File: src/rtl/fifo_push_arbiter_pkg.sv
// Shared types and helpers for the round-robin FIFO push arbiter.
// The optional burst feature is enabled with the FIFO_ARB_BURST_EN macro.
package fifo_arb_pkg;

    typedef enum logic {
        ARB_IDLE  = 1'b0,
        ARB_BURST = 1'b1
    } arb_state_e;

    // Index width that never collapses to zero bits.
    function automatic int clog2_min1(input int value);
        return (value <= 2) ? 1 : $clog2(value);
    endfunction

    // Distance walked upward from start to reach pos, wrapping modulo n.
    function automatic int rr_distance(input int pos, input int start, input int n);
        return (pos + n - start) % n;
    endfunction

endpackage

File: src/rtl/fifo_push_arbiter_if.sv
// Producer/FIFO-facing bundle of the push arbiter.
// slave is the arbiter side; master is the producers plus fifo_top.full_o.
interface fifo_push_arbiter_if #(
    parameter int WIDTH = 32,
    parameter int N_REQ = 4
);
    logic [N_REQ-1:0]            req_i;
    logic [N_REQ-1:0][WIDTH-1:0] data_i;
    logic                        fifo_full_i;
    logic [N_REQ-1:0]            gnt_o;
    logic [N_REQ-1:0]            ack_o;
    logic                        fifo_push_o;
    logic [WIDTH-1:0]            fifo_data_o;
    logic                        busy_o;

    modport master (
        output req_i, data_i, fifo_full_i,
        input  gnt_o, ack_o, fifo_push_o, fifo_data_o, busy_o
    );

    modport slave (
        input  req_i, data_i, fifo_full_i,
        output gnt_o, ack_o, fifo_push_o, fifo_data_o, busy_o
    );
endinterface

File: src/rtl/fifo_push_arbiter_rr_pick.sv
// Combinational round-robin picker: first unmasked request at or above start,
// wrapping around; valid is low when nothing is eligible.
module rr_pick
    import fifo_arb_pkg::*;
#(
    parameter int N_REQ = 4,
    parameter int IDX_W = clog2_min1(N_REQ)
) (
    input  logic [N_REQ-1:0] req,
    input  logic [IDX_W-1:0] start,
    input  logic [N_REQ-1:0] mask,
    output logic [IDX_W-1:0] idx,
    output logic             valid
);

    logic [N_REQ-1:0] cand;
    int               best;

    assign cand = req & ~mask;

    always_comb begin
        // NOTE: every output is given a default before the search so no path infers a latch.
        idx   = '0;
        valid = 1'b0;
        best  = N_REQ;
        for (int p = 0; p < N_REQ; p++) begin
            if (cand[p] && (rr_distance(p, int'(start), N_REQ) < best)) begin
                best  = rr_distance(p, int'(start), N_REQ);
                idx   = IDX_W'(p);
                valid = 1'b1;
            end
        end
    end

endmodule

File: src/rtl/fifo_push_arbiter.sv
// Round-robin push arbiter sharing one fifo_top write port between N_REQ producers.
// Define FIFO_ARB_BURST_EN to hold a grant for up to MAX_BURST pushes; otherwise one push per grant.
module fifo_push_arbiter
    import fifo_arb_pkg::*;
#(
    parameter int WIDTH     = 32,
    parameter int N_REQ     = 4,
    parameter int MAX_BURST = 4
) (
    input logic              clk_i,
    input logic              rst_i,
    fifo_push_arbiter_if.slave bus
);

    localparam int IDX_W = clog2_min1(N_REQ);

    if (N_REQ < 2 || MAX_BURST < 1) begin : g_bad_params
        $error("fifo_push_arbiter: need N_REQ >= 2 and MAX_BURST >= 1");
    end

    arb_state_e       state, state_nxt;
    logic [IDX_W-1:0] owner, owner_nxt;
    logic [IDX_W-1:0] rr_ptr, rr_ptr_nxt;
    logic [N_REQ-1:0] gnt_q;
    logic [IDX_W-1:0] owner_inc;
    logic [N_REQ-1:0] owner_mask;
    logic [IDX_W-1:0] pick_start, pick_idx;
    logic [N_REQ-1:0] pick_mask;
    logic             pick_valid;
    logic             push, burst_last, burst_exit, start_burst;

    assign owner_inc  = (owner == IDX_W'(N_REQ - 1)) ? '0 : owner + IDX_W'(1);
    assign owner_mask = N_REQ'(1) << owner;

    // Idle: search from rr_ptr. Burst: search past the owner, excluding it.
    assign pick_start = (state == ARB_BURST) ? owner_inc  : rr_ptr;
    assign pick_mask  = (state == ARB_BURST) ? owner_mask : '0;

    rr_pick #(.N_REQ(N_REQ)) u_pick (
        .req   (bus.req_i),
        .start (pick_start),
        .mask  (pick_mask),
        .idx   (pick_idx),
        .valid (pick_valid)
    );

    // Reset gating drops the in-flight word of a cycle in which reset is asserted.
    assign push = (state == ARB_BURST) && bus.req_i[owner] && !bus.fifo_full_i && rst_i;

`ifdef FIFO_ARB_BURST_EN
    localparam int CNT_W = clog2_min1(MAX_BURST + 1);
    logic [CNT_W-1:0] burst_cnt;

    always_ff @(posedge clk_i) begin
        if (!rst_i)           burst_cnt <= '0;
        else if (start_burst) burst_cnt <= '0;
        else if (push)        burst_cnt <= burst_cnt + CNT_W'(1);
    end

    assign burst_last = push && (burst_cnt == CNT_W'(MAX_BURST - 1));
`else
    assign burst_last = push;
`endif

    assign burst_exit = (state == ARB_BURST) && (!bus.req_i[owner] || burst_last);

    always_comb begin
        state_nxt   = state;
        owner_nxt   = owner;
        rr_ptr_nxt  = rr_ptr;
        start_burst = 1'b0;
        case (state)
            ARB_IDLE: begin
                if (pick_valid) begin
                    state_nxt   = ARB_BURST;
                    owner_nxt   = pick_idx;
                    start_burst = 1'b1;
                end
            end
            ARB_BURST: begin
                if (burst_exit) begin
                    rr_ptr_nxt = owner_inc;
                    if (pick_valid) begin
                        owner_nxt   = pick_idx;
                        start_burst = 1'b1;
                    end else begin
                        state_nxt = ARB_IDLE;
                    end
                end
            end
            default: state_nxt = ARB_IDLE;
        endcase
    end

    always_ff @(posedge clk_i) begin
        // NOTE: sequential state uses non-blocking assignments so all registers update together.
        if (!rst_i) begin
            state  <= ARB_IDLE;
            owner  <= '0;
            rr_ptr <= '0;
            gnt_q  <= '0;
        end else begin
            state  <= state_nxt;
            owner  <= owner_nxt;
            rr_ptr <= rr_ptr_nxt;
            gnt_q  <= (state_nxt == ARB_BURST) ? (N_REQ'(1) << owner_nxt) : '0;
        end
    end

    assign bus.gnt_o       = gnt_q;
    assign bus.busy_o      = (state == ARB_BURST);
    assign bus.ack_o       = push ? owner_mask : '0;
    assign bus.fifo_push_o = push;
    assign bus.fifo_data_o = push ? bus.data_i[owner] : '0;

endmodule

File: src/flat_wrapper.sv
// flat-port wrapper written by rule: the top's interface ports become plain ports
module fifo_push_arbiter_flat import fifo_arb_pkg::*;
#(
    parameter int WIDTH     = 32,
    parameter int N_REQ     = 4,
    parameter int MAX_BURST = 4
)
  (clk_i, rst_i, bus_req_i, bus_data_i, bus_fifo_full_i, bus_gnt_o, bus_ack_o, bus_fifo_push_o, bus_fifo_data_o, bus_busy_o);
  fifo_push_arbiter_if #(.WIDTH(WIDTH), .N_REQ(N_REQ)) bus_i ();
  input logic clk_i;
  input logic rst_i;
  input wire logic [$bits(bus_i.req_i)-1:0] bus_req_i;
  input wire logic [$bits(bus_i.data_i)-1:0] bus_data_i;
  input wire logic [$bits(bus_i.fifo_full_i)-1:0] bus_fifo_full_i;
  output wire logic [$bits(bus_i.gnt_o)-1:0] bus_gnt_o;
  output wire logic [$bits(bus_i.ack_o)-1:0] bus_ack_o;
  output wire logic [$bits(bus_i.fifo_push_o)-1:0] bus_fifo_push_o;
  output wire logic [$bits(bus_i.fifo_data_o)-1:0] bus_fifo_data_o;
  output wire logic [$bits(bus_i.busy_o)-1:0] bus_busy_o;
  assign bus_i.req_i = bus_req_i;
  assign bus_i.data_i = bus_data_i;
  assign bus_i.fifo_full_i = bus_fifo_full_i;
  assign bus_gnt_o = bus_i.gnt_o;
  assign bus_ack_o = bus_i.ack_o;
  assign bus_fifo_push_o = bus_i.fifo_push_o;
  assign bus_fifo_data_o = bus_i.fifo_data_o;
  assign bus_busy_o = bus_i.busy_o;
  fifo_push_arbiter #(.WIDTH(WIDTH), .N_REQ(N_REQ), .MAX_BURST(MAX_BURST)) u_core (.clk_i(clk_i), .rst_i(rst_i), .bus(bus_i));
endmodule
File: config.mk
export PLATFORM = asap7
export DESIGN_NAME = fifo_push_arbiter_flat
export DESIGN_NICKNAME = d
export VERILOG_FILES = /design/src/rtl/fifo_push_arbiter_pkg.sv /design/src/rtl/fifo_push_arbiter_if.sv /design/src/rtl/fifo_push_arbiter_rr_pick.sv /design/src/rtl/fifo_push_arbiter.sv /design/src/flat_wrapper.sv
export SDC_FILE = /design/constraint.sdc
export NUM_CORES = 1
export LEC_CHECK = 0
export ABC_AREA = 1
export BUFFER_PORTS_ARGS = -buffer_cell BUFx2_ASAP7_75t_R
export CORE_MARGIN = 2
export CORE_UTILIZATION = 40
export CORNER = BC
export CTS_BUF_LIST = BUFx16f_ASAP7_75t_R
export DETAILED_ROUTE_END_ITERATION = 8
export PLACE_DENSITY = 0.89
export SETUP_SLACK_MARGIN = 20.0
export SYNTH_ARGS = -nofsm -noshare
export SYNTH_HDL_FRONTEND = slang
export SYNTH_SLANG_ARGS = --single-unit
File: constraint.sdc
# times in ps, capacitances in fF
create_clock -name clk_i -period 350 [get_ports clk_i]
set_clock_uncertainty 10 [all_clocks]
set_input_delay 17.5 -clock clk_i [delete_from_list [all_inputs] [get_ports clk_i]]
set_output_delay 17.5 -clock clk_i [all_outputs]
set_load 0.5 [all_outputs]
==> results of run 1 <==
## state kept, by name, summed over array words and instances (netlist names)
register / count
u_core.bus.busy_o: 1
u_core.owner: 2
u_core.bus.gnt_o: 4
u_core.rr_ptr: 2
## cell type report
| class | instances | area (sq um) | area share (%) |
|---|---|---|---|
| Clock buffer | 3 | 0.962 | 2.45 |
| Clock inverter | 1 | 0.0437 | 0.111 |
| Inverter | 25 | 1.31 | 3.34 |
| Multi-Input combinational cell | 166 | 19.5 | 49.5 |
| Sequential cell | 9 | 2.62 | 6.67 |
| Tap cell | 56 | 1.63 | 4.15 |
| Timing Repair Buffer | 181 | 13.3 | 33.7 |
## kinds of logic (layout without fill, tap and decap cells)
family | Yosys count | count (layout) | synth area share, %
buffers and inverters | 44 | 210 | 12.1
xor gates and xnor gates | 2 | 2 | 1.34
DFF | 9 | 9 | 10.5
and+or+nand+nor | 38 | 38 | 15.7
AOI/OAI and AO/OA | 126 | 126 | 60.3
## through the flow
stage	std cells	power, mW	setup WS (ps)	cell area (sq um)	utilization [%]
after global placement	437	0.334	53.5	38.3	64.6
after detailed placement	437	0.338	48.7	38.3	64.6
after global routing	441	0.453	27.7	39.3	66.4
after floorplan	219	0.285	94.0	25.1	-
after CTS	441	0.437	38.6	39.3	66.4
final	441	0.438	36.9	39.3	66.4
## layer usage
metal / up-vias / share of wire (%) / track usage [%]
M3: 310 / 40 / 17.0
M4: 90 / 22 / 6.49
M2: 1504 / 27 / 17.2
M6: 0 / 0 / 0
M5: 0 / 12 / 5.84
M1: 1145 / - / -
M7: - / 0 / 0
## layout by cell type (no fill, tap or decap), types with 2 or more instances in the layout
cell and instances:
BUFx3 5, NOR3x1 2, INVx3 2, NOR2x2 3, AND2x2 8, BUFx2 176
DFFHQNx1 9, AOI21x1 13, AO21x1 4, AND2x4 2, AO22x1 65, NAND2x1 3
OA21x2 35, INVx1 19, AND3x1 6, NOR2x1 10, INVx2 4, NAND2x2 3
BUFx16f 3, OAI21x1 7
## worst paths after layout
| kind | slack, ps | depth (start not counted) | endpoint |
|---|---|---|---|
| setup / recovery | 37 | 9 | bus_fifo_data_o[16] |
| hold / removal | 1 | 2 | u_core.owner[0] |
| setup reg to reg | 50 | 14 | u_core.bus.gnt_o[1] |
| hold reg to reg | 34 | 1 | u_core.rr_ptr[1] |
## critical path: stages, from the launching register on
cell      delay (ps)
DFFHQNx1          64
AND2x4            40
AO22x1            26
AO21x1            18
AOI21x1           11
INVx1              7
AND3x1            19
AND2x4            32
OA21x2            21
BUFx2             13
## report_power, final
part | leakage, nW | switching [mW] | internal (mW)
combinational | 20.9 | 0.140 | 0.132
clock | 0.995 | 0.0202 | 0.0785
sequential | 1.45 | 0.0129 | 0.0538
total | 23.4 | 0.174 | 0.264
==> summary by stage, run 1 <==
Clocking
The clock buffer count from CTS is 3. The buffer depth of the longest clock path is 2. TritonCTS built the clock tree. Counting every sink on the clock net gives 9. The depth of the CTS H-tree is 1. The number of buffers added to fix hold violations after cts is 0.

The register clock-pin slew on the reported worst setup and hold paths is 6 ps. In this run the post-CTS setup repair buffer count came out at 0. The post-cts resize count is 1. The tree is rooted in a BUFx16f. The later pin in the worst-skew pair is clocked with a latency of 27 ps.

Synthesis
Among all cell types in the netlist, the one instantiated most often is AO22x1. The mapped netlist covers 25.1 sq um. After synthesis, the cell types taking the most area are AO22x1, OA21x2, DFFHQNx1.

The average instance in the mapped netlist occupies 0.115 sq um. The most frequently used flop master after synthesis is DFFHQNx1. The count of cell types in the netlist is 27.

The share of Yosys cell area claimed by the top area cell type is 34.0%. For this run, the number of Yosys warnings is 1. The synthesized design contains 9 register bits.

When the netlist entered floorplanning its net count stood at 354. The async set-reset flop share out of synthesis is 0%. After technology mapping, the gate count stands at 219. The cell type with the largest total area after synthesis is AO22x1. The post-synthesis sequential area ratio is a little over a tenth. By count the netlist is led by AO22x1, OA21x2, INVx1.

Die
The core region is 59.2 sq um. The area enclosed by the die boundary is 142 sq um. The die outline width is 11.9 microns.

In this run the count of I/O pins placed on the die edge is 177. The initial utilization of the core area, before any placement, comes to 42.4%. The floorplan has 28 rows. From bottom edge to top edge, the die measures 11.9 microns.

Placement
Detailed placement ended at an HPWL of 1030 microns. The global placement routability congestion is 0.591. In this run the tool buffered the top-level ports with 176 buffer cells.

GRT
For this run the aggregate overflow at the end of global routing stands at 0. The first global-routing pass estimated 1660 microns of wire. The largest net degree at the start of global routing is 36. The via count of the first global-routing pass is 2838. Global routing consumed, over all layers together, 9.40% of the routing resources.

Timing
Across all hold checks on the routed design, the worst slack comes to 1.23 ps. The number of hold violations in the final report is 0. The transition time at the pin with the least slew margin is 75.0 ps. Setup repair after global routing left no endpoint under its margin. Headroom to the max-slew limit came out at roughly three quarters.

For this run, the top clock speed supported by timing is 3190 MHz. After layout, the worst path uses 89.5% of the clock period. The count of pins over their slew limit came to 0.

The final-report setup violation count is 0. The sum of negative setup slack is 0 ps. The time the final worst path needs with I/O delays and setup is 313 ps.

Route
Across all layers, the routed design uses between 3000 and 4000 vias. The detail route stage leaves a number of antenna-violating nets equal to 0. In the final routing, the length of wire on M2 measures 322 microns. The first-pass iteration count of the detailed router is 3.

The residual DRC count is 0. The routed length per placed instance is 2.69 microns. After detailed routing, the number of vias per cell comes to 6.91. The final wirelength is 1190 microns.

The initial detailed-routing violation count is 164. Wire segments on M3 add up to 470 microns in the final route. Detailed routing placed a total of 256 microns of wire on M4.

Power
Dividing total power by cell area gives a power density of 11100 mW/mm^2. The worst IR drop on VDD is around 0.0031 V. The leakage power of the design is about 23 nW.

Worst setup path
In this run the critical register-to-register path is launched from u_core.owner[0]. The type of element capturing the critical path is a primary output. The source of the critical timing path is u_core.owner[0].

The critical path class is reg -> out. STA classifies the critical path startpoint as a register. Along the worst path, the maximum fanout reaches 35. The arrival time at the worst endpoint is 286 ps.

At the worst endpoint, the required time is 323 ps.

Finish
The count of filler cells inserted in the layout is 328. In the final layout, the share of cells above drive strength 1 is 63.1%. The number of nets in the layout is 521.

The number of antenna cells inserted is 0. The growth of design area from synthesis to finish is 56.7%.

Min path
The worst hold path begins at rst_i. The type of the tightest min-delay check is in -> reg.

Job
The number of max-cap violations is 0.

Status
The run finished with clean final reports.
(Power assumes the default switching activity.)
==> run 2: changes to the inputs <==
--- a/config.mk
+++ b/config.mk
@@ -8,12 +8,14 @@
 export ABC_AREA = 1
 export BUFFER_PORTS_ARGS = -buffer_cell BUFx2_ASAP7_75t_R
 export CORE_MARGIN = 2
-export CORE_UTILIZATION = 40
+export CORE_UTILIZATION = 41
 export CORNER = BC
 export CTS_BUF_LIST = BUFx16f_ASAP7_75t_R
 export DETAILED_ROUTE_END_ITERATION = 8
-export PLACE_DENSITY = 0.89
+export PLACE_DENSITY = 0.91
 export SETUP_SLACK_MARGIN = 20.0
 export SYNTH_ARGS = -nofsm -noshare
 export SYNTH_HDL_FRONTEND = slang
+export SYNTH_HIERARCHICAL = 1
+export SYNTH_MINIMUM_KEEP_SIZE = 0
 export SYNTH_SLANG_ARGS = --single-unit
==> run 2 against run 1 <==
Net effect:
- synthesized cell count rose by 5.0%
- fmax rose by 12%
- clock power barely moved
- flip-flop and latch count did not move
- design area rose by 1.1%
- final cell count rose by 2.7%
- power fell by 7.7%
- count of clock-buffer cells in the layout did not move
- combinational power fell by 11%
- setup slack improved by 34 ps
- utilization rose by 1.2 points
- largest power group unchanged
- highest routed layer unchanged
==> summary by stage, run 2 <==
Synthesis
The number of flip-flops and latches in the synthesized netlist is 9. The most used flip-flop cell after synthesis is DFFHQNx1. The count of cell types in the netlist is 24. The total of warnings raised by yosys is 34.

After synthesis the cells add up to 25.3 sq um. The share of synthesized area in the top cell type comes to 33.2%. The most frequent cell after synthesis is AO22x1. The number of nets produced by synthesis is 365. AO22x1 takes more of the synthesized area than any other cell. Dividing the synthesized area by the synthesized cell count gives 0.110 sq um.

The async set-reset flop share out of synthesis is 0%. By count the netlist is led by AO22x1, OA21x2, NOR2x1. Synthesis produced a netlist whose cell count is 230. Ranked by total cell area, the synthesized netlist is headed by AO22x1, OA21x2, DFFHQNx1.

Of the synthesized area, sequential elements account for 10.4%.

Power
The internal portion of the total power is 0.245 mW. Dividing total power by cell area gives a power density of 10200 mW/mm^2. The net switching power figure is 0.159 mW. The worst IR drop on VDD is 0.00303 V. The share of power burned in registers is 15.0%.

The overall power of the completed layout is 0.404 mW. The combinational power share is approximately three fifths. For this design the static power due to leakage is 23.6 nW. The switching share of power is between 30% and 40%. The power share of the clock group is 25.2%.

Worst setup path
Of all nets on the critical path, the largest fanout is 9. Traced cell by cell, the critical path runs through INVx4 -> NOR2x1 -> OR2x2 -> AO21x1 -> INVx2 -> NOR2x1 -> AOI21x1 -> NOR2x1 -> OAI21x1 -> NAND2x1 -> INVx1 -> NOR2x1 -> OAI21x1 -> NOR2x1. The required arrival time at the worst endpoint is between 300 and 400 ps.

The startpoint of the worst-slack reg-to-reg timing path is u_core/owner[1]. The critical path class is reg -> reg. STA classifies the critical path startpoint as a register. The endpoint of the worst-slack reg-to-reg timing path is u_core/bus.gnt_o[2]. For flop-to-flop paths, the worst setup slack is a little over 70 ps. STA classifies the critical path endpoint as a register. The delay contributed by the slowest stage of the critical path is 64 ps. The arrival time at the worst endpoint is 291 ps. The slowest stage of the critical path belongs to the cell DFFHQNx1.

The cell that appears most often on the critical path is NOR2x1. The number of cells traversed by the worst register-to-register path is 14.

Route
In this run the remaining antenna-violating nets after routing total 0. The final layout contains routed wiring with a total length of 1190 microns. The routed length per placed instance is 2.63 microns. The initial detailed-routing violation count is a little under 100. The residual DRC count is 0.

The routed layout has 3073 vias. The first-pass iteration count of the detailed router is 4. The post-route M2 wirelength is 377 microns. The routed design uses 461 microns of M3 wire. The highest layer touched by signal routing is M5.

In the routed layout, each cell is associated on average with a via count of 6.78. Wire segments on M4 add up to 251 microns in the final route.

Placement
The pre-CTS setup slack is between 60 and 70 ps. After detailed placement, the design holds a cell count of 448. The number of port buffers is 176. The global placement routability congestion is 0.615. Once detailed placement completed, the half-perimeter wirelength came to 1030 microns.

Clocking
Clock-pin slew was measured on the worst setup and hold paths at 6 ps. The CTS tree is done. The clock buffer count from CTS is 3. CTS built an H-tree with a depth of 1. Once the clock tree was built, the setup fixing pass inserted 0 buffers. Clock latency on the worst-skew pair, taken at its later pin, is 27 ps. The number of sinks handled by clock tree synthesis is 9. The tree is rooted in a BUFx16f. The buffer depth of the longest clock path is 2.

Timing
The number of hold violations in the final report is 0. Setup repair after global routing left no endpoint under its margin. In this run the tightest slew margin relative to its limit is 75.5%. The count of pins over their slew limit is 0. Setup slack closes at 70.4 ps. The time the final worst path needs with I/O delays and setup is 280 ps. The sum of negative setup slack is 0 ps.

The achievable clock frequency is 3580 MHz. The transition time at the pin with the least slew margin is 78.3 ps. In the finished design, the share of the clock period the worst path needs comes to roughly 80%. Setup violations remaining at the end of the flow were counted as 0.

Finish
Cells fill between 60% and 70% of the core in the end. After the flow finishes, the layout carries non-filler instances totaling ~450. The flip-flop count of the largest register, all copies and words added is 4. The layout has 320 filler cells.

From synthesis to final layout, the design area changed by 57.2%. 0 antenna diodes ended up in the layout. The leading cell type in the layout, fill and taps excluded is BUFx2. The top cell types in the final layout, fill and taps aside, are BUFx2, AO22x1, OA21x2. The proportion of layout cells with a drive suffix above 1 is 59.7%.

The number of nets in the layout is 533.

Die
The die outline width is 11.9 microns. The core box area is 58.8 sq um. Measured along the y axis, the die boundary spans 11.9 microns. The number of I/O pins is 177. The die covers 140 sq um.

The number of standard-cell rows in the floorplan is 28. The initial utilization of the core area, before any placement, comes to 43.0%.

Status
The flow ran to the end, and the final reports show no timing, DRC or antenna violations.

Min path
The hold path startpoint is rst_i. The cell depth of the worst min-delay path is 4. The end point of the worst hold path is u_core/rr_ptr[1].

The type of the tightest min-delay check is in -> reg.

GRT
The global-route congestion overflow total is 0. For this run, the total global-route usage over all layers was measured as 9.71%. The largest net degree at the start of global routing is 34. The via count of the first global-routing pass is 2802. The first global-routing pass estimated 1680 microns of wire.

Job
The number of max-cap violations is 0.
[run 2: cells by family after synthesis]
group / Yosys count / synth area share (%)
AOI/OAI and AO/OA: 123 / 58.8
and+or+nand+nor: 53 / 19.8
buffers and inverters: 45 / 11.0
DFF: 9 / 10.4
[run 2: how the worst max path moves through the flow]
stage | slack [ps] | from | end
after CTS | 71 | u_core/owner[1] | u_core/bus.gnt_o[2]
after floorplan | 80 | u_core/owner[0] | u_core/bus.gnt_o[3]
after global routing | 60 | u_core/owner[1] | u_core/bus.gnt_o[2]
after global placement | 73 | u_core/owner[1] | u_core/bus.gnt_o[3]
final | 70 | u_core/owner[1] | u_core/bus.gnt_o[2]
after detailed placement | 68 | u_core/owner[1] | u_core/bus.gnt_o[3]
[run 2: power by group through the flow]
stage	combinational, mW	sequential (mW)	clock (mW)
after global placement	0.237	0.0612	0
after detailed placement	0.241	0.0615	0
final	0.241	0.0607	0.102
after global routing	0.254	0.0612	0.105
after CTS	0.242	0.0608	0.102
after floorplan	0.192	0.0577	0
[run 2: timing repair]
action                    CTS  global route
resized for setup           0             0
hold endpoints to repair    2             0
hold buffers                1             0
[run 2: layout make-up]
cell class | instances | area, sq um | area share (%)
timing repair buffer | 181 | 13.3 | 33.3
clock inverter | 1 | 0.0583 | 0.147
sequential | 9 | 2.62 | 6.60
clock buffer | 3 | 0.962 | 2.42
multi-input combinational | 176 | 19.9 | 50.0
tap | 56 | 1.63 | 4.11
inverter | 27 | 1.34 | 3.37
[run 2: per-layer routing]
metal,vias to the layer above,global-route usage [%]
M7,-,0
M2,1518,18.5
M1,1177,-
M5,0,4.69
M3,301,17.0
M4,77,7.94
M6,0,0
[run 2: worst max-delay path: cells and delay by family, from the launching register on]
kind	cells	cell delay, ps
and+or+nand+nor	7	88
AOI/OAI and AO/OA	4	68
DFF	1	64
buffers and inverters	3	41
[run 2: through the flow]
stage	cell area, sq um	hold slack, ps
finish	39.7	7.47
global route	39.7	8.26
CTS	39.7	7.44
detailed placement	38.7	24.5
global placement	38.7	24.1
floorplan	25.3	6.25
==> run 3: changes to the inputs <==
--- a/config.mk
+++ b/config.mk
@@ -5,14 +5,14 @@
 export SDC_FILE = /design/constraint.sdc
 export NUM_CORES = 1
 export LEC_CHECK = 0
-export ABC_AREA = 1
+export ABC_AREA = 0
 export BUFFER_PORTS_ARGS = -buffer_cell BUFx2_ASAP7_75t_R
 export CORE_MARGIN = 2
-export CORE_UTILIZATION = 41
+export CORE_UTILIZATION = 39
 export CORNER = BC
 export CTS_BUF_LIST = BUFx16f_ASAP7_75t_R
 export DETAILED_ROUTE_END_ITERATION = 8
-export PLACE_DENSITY = 0.91
+export PLACE_DENSITY = 0.86
 export SETUP_SLACK_MARGIN = 20.0
 export SYNTH_ARGS = -nofsm -noshare
 export SYNTH_HDL_FRONTEND = slang
==> constraint.sdc (replaced) <==
# times in ps, capacitances in fF
create_clock -name clk_i -period 236 [get_ports clk_i]
set_clock_uncertainty 10 [all_clocks]
set_input_delay 11.8 -clock clk_i [delete_from_list [all_inputs] [get_ports clk_i]]
set_output_delay 11.8 -clock clk_i [all_outputs]
set_load 0.5 [all_outputs]
==> run 3 against run 2 <==
Net effect:
- the run now ends with setup timing unresolved
- global-route usage fell by 0.72 points
- flip-flop and latch count unchanged
- design area increased by 27%
- power rose by 95%
- highest routed layer unchanged
- hold slack better by 4.1 ps
- critical path depth fell by 6
- die area is 18% higher
==> summary by stage, run 3 <==
Timing
The worst path uses 114% of the clock period. The count of pins over their slew limit is 0. The worst-case setup margin in the final layout is -32.0 ps. Subtracting the final worst setup slack from the clock period gives 268 ps.

For the pin with the worst max-slew slack, the measured transition is just under 80 ps. Measured against its own limit, the worst slew margin works out to 75.2%. The achievable clock frequency is 3730 MHz. Setup violations remaining at the end of the flow were counted as 43.

Setup repair after global routing could not meet its margin everywhere. The number of hold violations in the final report is 0.

Route
The routed length per placed instance is 2.32 microns. The remaining antenna violation count after routing is 0. Summing over every cut layer, the via total after detailed routing is 3799. The post-route M2 wirelength is ~440 microns.

The initial detailed-routing violation count is 84. After detailed routing, the number of vias per cell comes to 6.65. The first-pass iteration count of the detailed router is 3. After detailed routing, the number of remaining DRC violations is 0. After detailed routing, the M4 layer carries approximately 150 microns of wire.

The final wirelength is 1320 microns. After detailed routing, the M3 layer carries 596 microns of wire.

Finish
Once layout is complete, the cells apart from fillers number 571. The number of nets in the layout is 643. Compared with the post-synthesis result, the final layout area differs by 63.8%. Leaving out fill and tap cells, the most frequent cell in the layout is BUFx2. The number of antenna diodes in the final layout is 0.

In the layout the commonest cells are BUFx2, AO21x1, BUFx3, AND2x2, OA211x2. The area of the multi-input gates is 25.7 sq um. The area used by sequential logic in the layout is 2.65 sq um. The proportion of layout cells with a drive suffix above 1 is 75.3%.

The flip-flop count of the largest register, all copies and words added is 4. The count of filler cells inserted in the layout is 422.

GRT
Entering global routing, the biggest net connects 63 pins. In the global route stage, overall resource usage came out at roughly 9.0%. The wire length of the first global-routing pass is 1930 microns. The via count of the first global-routing pass is 3544. For this run the aggregate overflow at the end of global routing stands at 0.

Synthesis
The async set-reset flop share out of synthesis is 0%. The share of Yosys cell area claimed by the top area cell type is 20.5%. For this run, the number of Yosys warnings is 34. The synthesized area is a little over 30 sq um. The count of cell types in the netlist is 32.

AND2x2 takes more of the synthesized area than any other cell. The synthesized instance count is 313. The average cell area after synthesis is about 0.098 sq um.

Ranked by total cell area, the synthesized netlist is headed by AND2x2, AO21x1, OA211x2. After synthesis, the most frequently instantiated cells are AND2x2, AO21x1, OA211x2. By instance count, the leading cell after synthesis is AND2x2. The number of flip-flops and latches in the synthesized netlist is 9. The most frequently used flop master after synthesis is DFFHQNx1. Synthesis produced a netlist with a net count of about 450. Sequential elements use 8.53% of the synthesized area.

Min path
The hold path startpoint is rst_i. The worst hold path terminates at u_core/owner[0]. The type of the tightest min-delay check is in -> reg. The cell depth of the worst min-delay path is 3.

Worst setup path
Data on the critical path arrives at its endpoint at 246 ps. STA classifies the critical path startpoint as a register. The type of element capturing the critical path is a primary output. Tracing the worst setup path back leads to its startpoint at u_core/owner[0].

The biggest fanout along the worst timing path is 62. For the worst flop-to-flop path, the logic depth is 11. The worst register-to-register path ends at u_core/bus.gnt_o[3]. The slack of the worst reg-to-reg path is -28 ps. The startpoint of the worst-slack reg-to-reg timing path is u_core/owner[0]. At the worst endpoint, the required time is 214 ps. The critical path is of the reg -> out type.

Clocking
CTS saw 9 sinks. CTS built an H-tree with a depth of 1. Clock tree synthesis inserted a total of 3 buffers. The clock latency at the later pin of the worst-skew pair is 27 ps.

Clock-pin slew was measured on the worst setup and hold paths at 6 ps. The buffer depth of the longest clock path is 2. TritonCTS built the clock tree. The tree is rooted in a BUFx16f.

Placement
The congestion estimate from routability-driven global placement came to 0.559. Input and output buffers added on the ports amount to 176. The HPWL after detailed placement is 1020 microns. Including well taps, the total number of placed cells is 546.

Die
177 I/O pins were placed. The number of standard-cell rows in the floorplan is 32. From left edge to right edge, the die measures around 13 microns.

For this configuration, the core starts out at a cell density of 40.4%. The core box area is 76.0 sq um. The die is 12.9 microns tall. The area enclosed by the die boundary is 166 sq um.

Power
Dividing total power by cell area gives a power density of 15600 mW/mm^2. The leakage power of the design is 39.9 nW. The worst IR drop on VDD is 0.00625 V. Total power for the finished layout comes to 0.787 mW.

Job
Across the run, the number of max-cap violations was 0.

Status
The run finished, with violations left. The final reports fail on setup timing.
## run 3: timing repair
item                       in CTS  in global routing
hold buffers                    1                  0
pin swaps                      35                 12
hold endpoints to repair        2                  0
setup buffers                  12                  5
setup endpoints to repair      46                 44
gates resized for setup        67                 11
cloned                          3                  0
## run 3: how the worst max path moves through the flow
stage | endpoint | cells after the start | slack (ps)
2_1_floorplan | u_core/bus.gnt_o[3] | 13 | -55
3_3_place_gp | u_core/bus.gnt_o[3] | 11 | -20
3_5_place_dp | u_core/bus.gnt_o[3] | 11 | -26
4_1_cts | u_core/bus.gnt_o[3] | 11 | -25
5_1_grt | u_core/bus.gnt_o[3] | 11 | -33
6_report | bus_fifo_data_o[17] | 8 | -32
## run 3: layer usage
metal / vias to the layer above / part of all wire (%) / global-route usage [%]
M3: 306 / 45 / 17.1
M1: 1473 / - / -
M4: 115 / 11 / 3.37
M5: 0 / 11 / 5.57
M2: 1905 / 33 / 18.0
M7: - / 0 / 0
M6: 0 / 0 / 0
## run 3: critical path: stages, from the launching register on
cell      delay, ps
DFFHQNx2         47
BUFx3            18
INVx3             5
BUFx3            20
BUFx12f          20
AO21x1           28
OR2x2            16
OA211x2          26
BUFx3            13
## run 3: per-stage QoR
step                TNS (ps)  area [sq um]  hold slack, ps  util, %  setup WS [ps]
floorplan               -287          31.1            4.01        -          -55.2
global placement        -485          45.4            26.4     59.7          -20.4
detailed placement      -687          45.4            26.5     59.7          -26.4
CTS                     -531          49.3            10.9     64.9          -25.2
global route           -1052          50.4            11.8     66.2          -33.2
finish                  -915          50.4            11.6     66.2          -32.0
## run 3: layout make-up
| cell class | count | area share, % |
|---|---|---|
| Clock buffer | 3 | 1.91 |
| Clock inverter | 1 | 0.0868 |
| Inverter | 21 | 2.08 |
| Multi-Input combinational cell | 255 | 51.1 |
| Sequential cell | 9 | 5.27 |
| Tap cell | 64 | 3.70 |
| Timing Repair Buffer | 218 | 35.9 |
## run 3: where the power goes
part | internal, mW | switching [mW]
clock | 0.117 | 0.0333
sequential | 0.0752 | 0.00827
combinational | 0.327 | 0.227
total | 0.519 | 0.268
## run 3: cells by family after synthesis
group,share of synthesized area (%)
and+or+nand+nor,38.9
AOI/OAI and AO/OA,41.8
buffers and inverters,10.3
DFF,8.53
xor gates and xnor gates,0.522
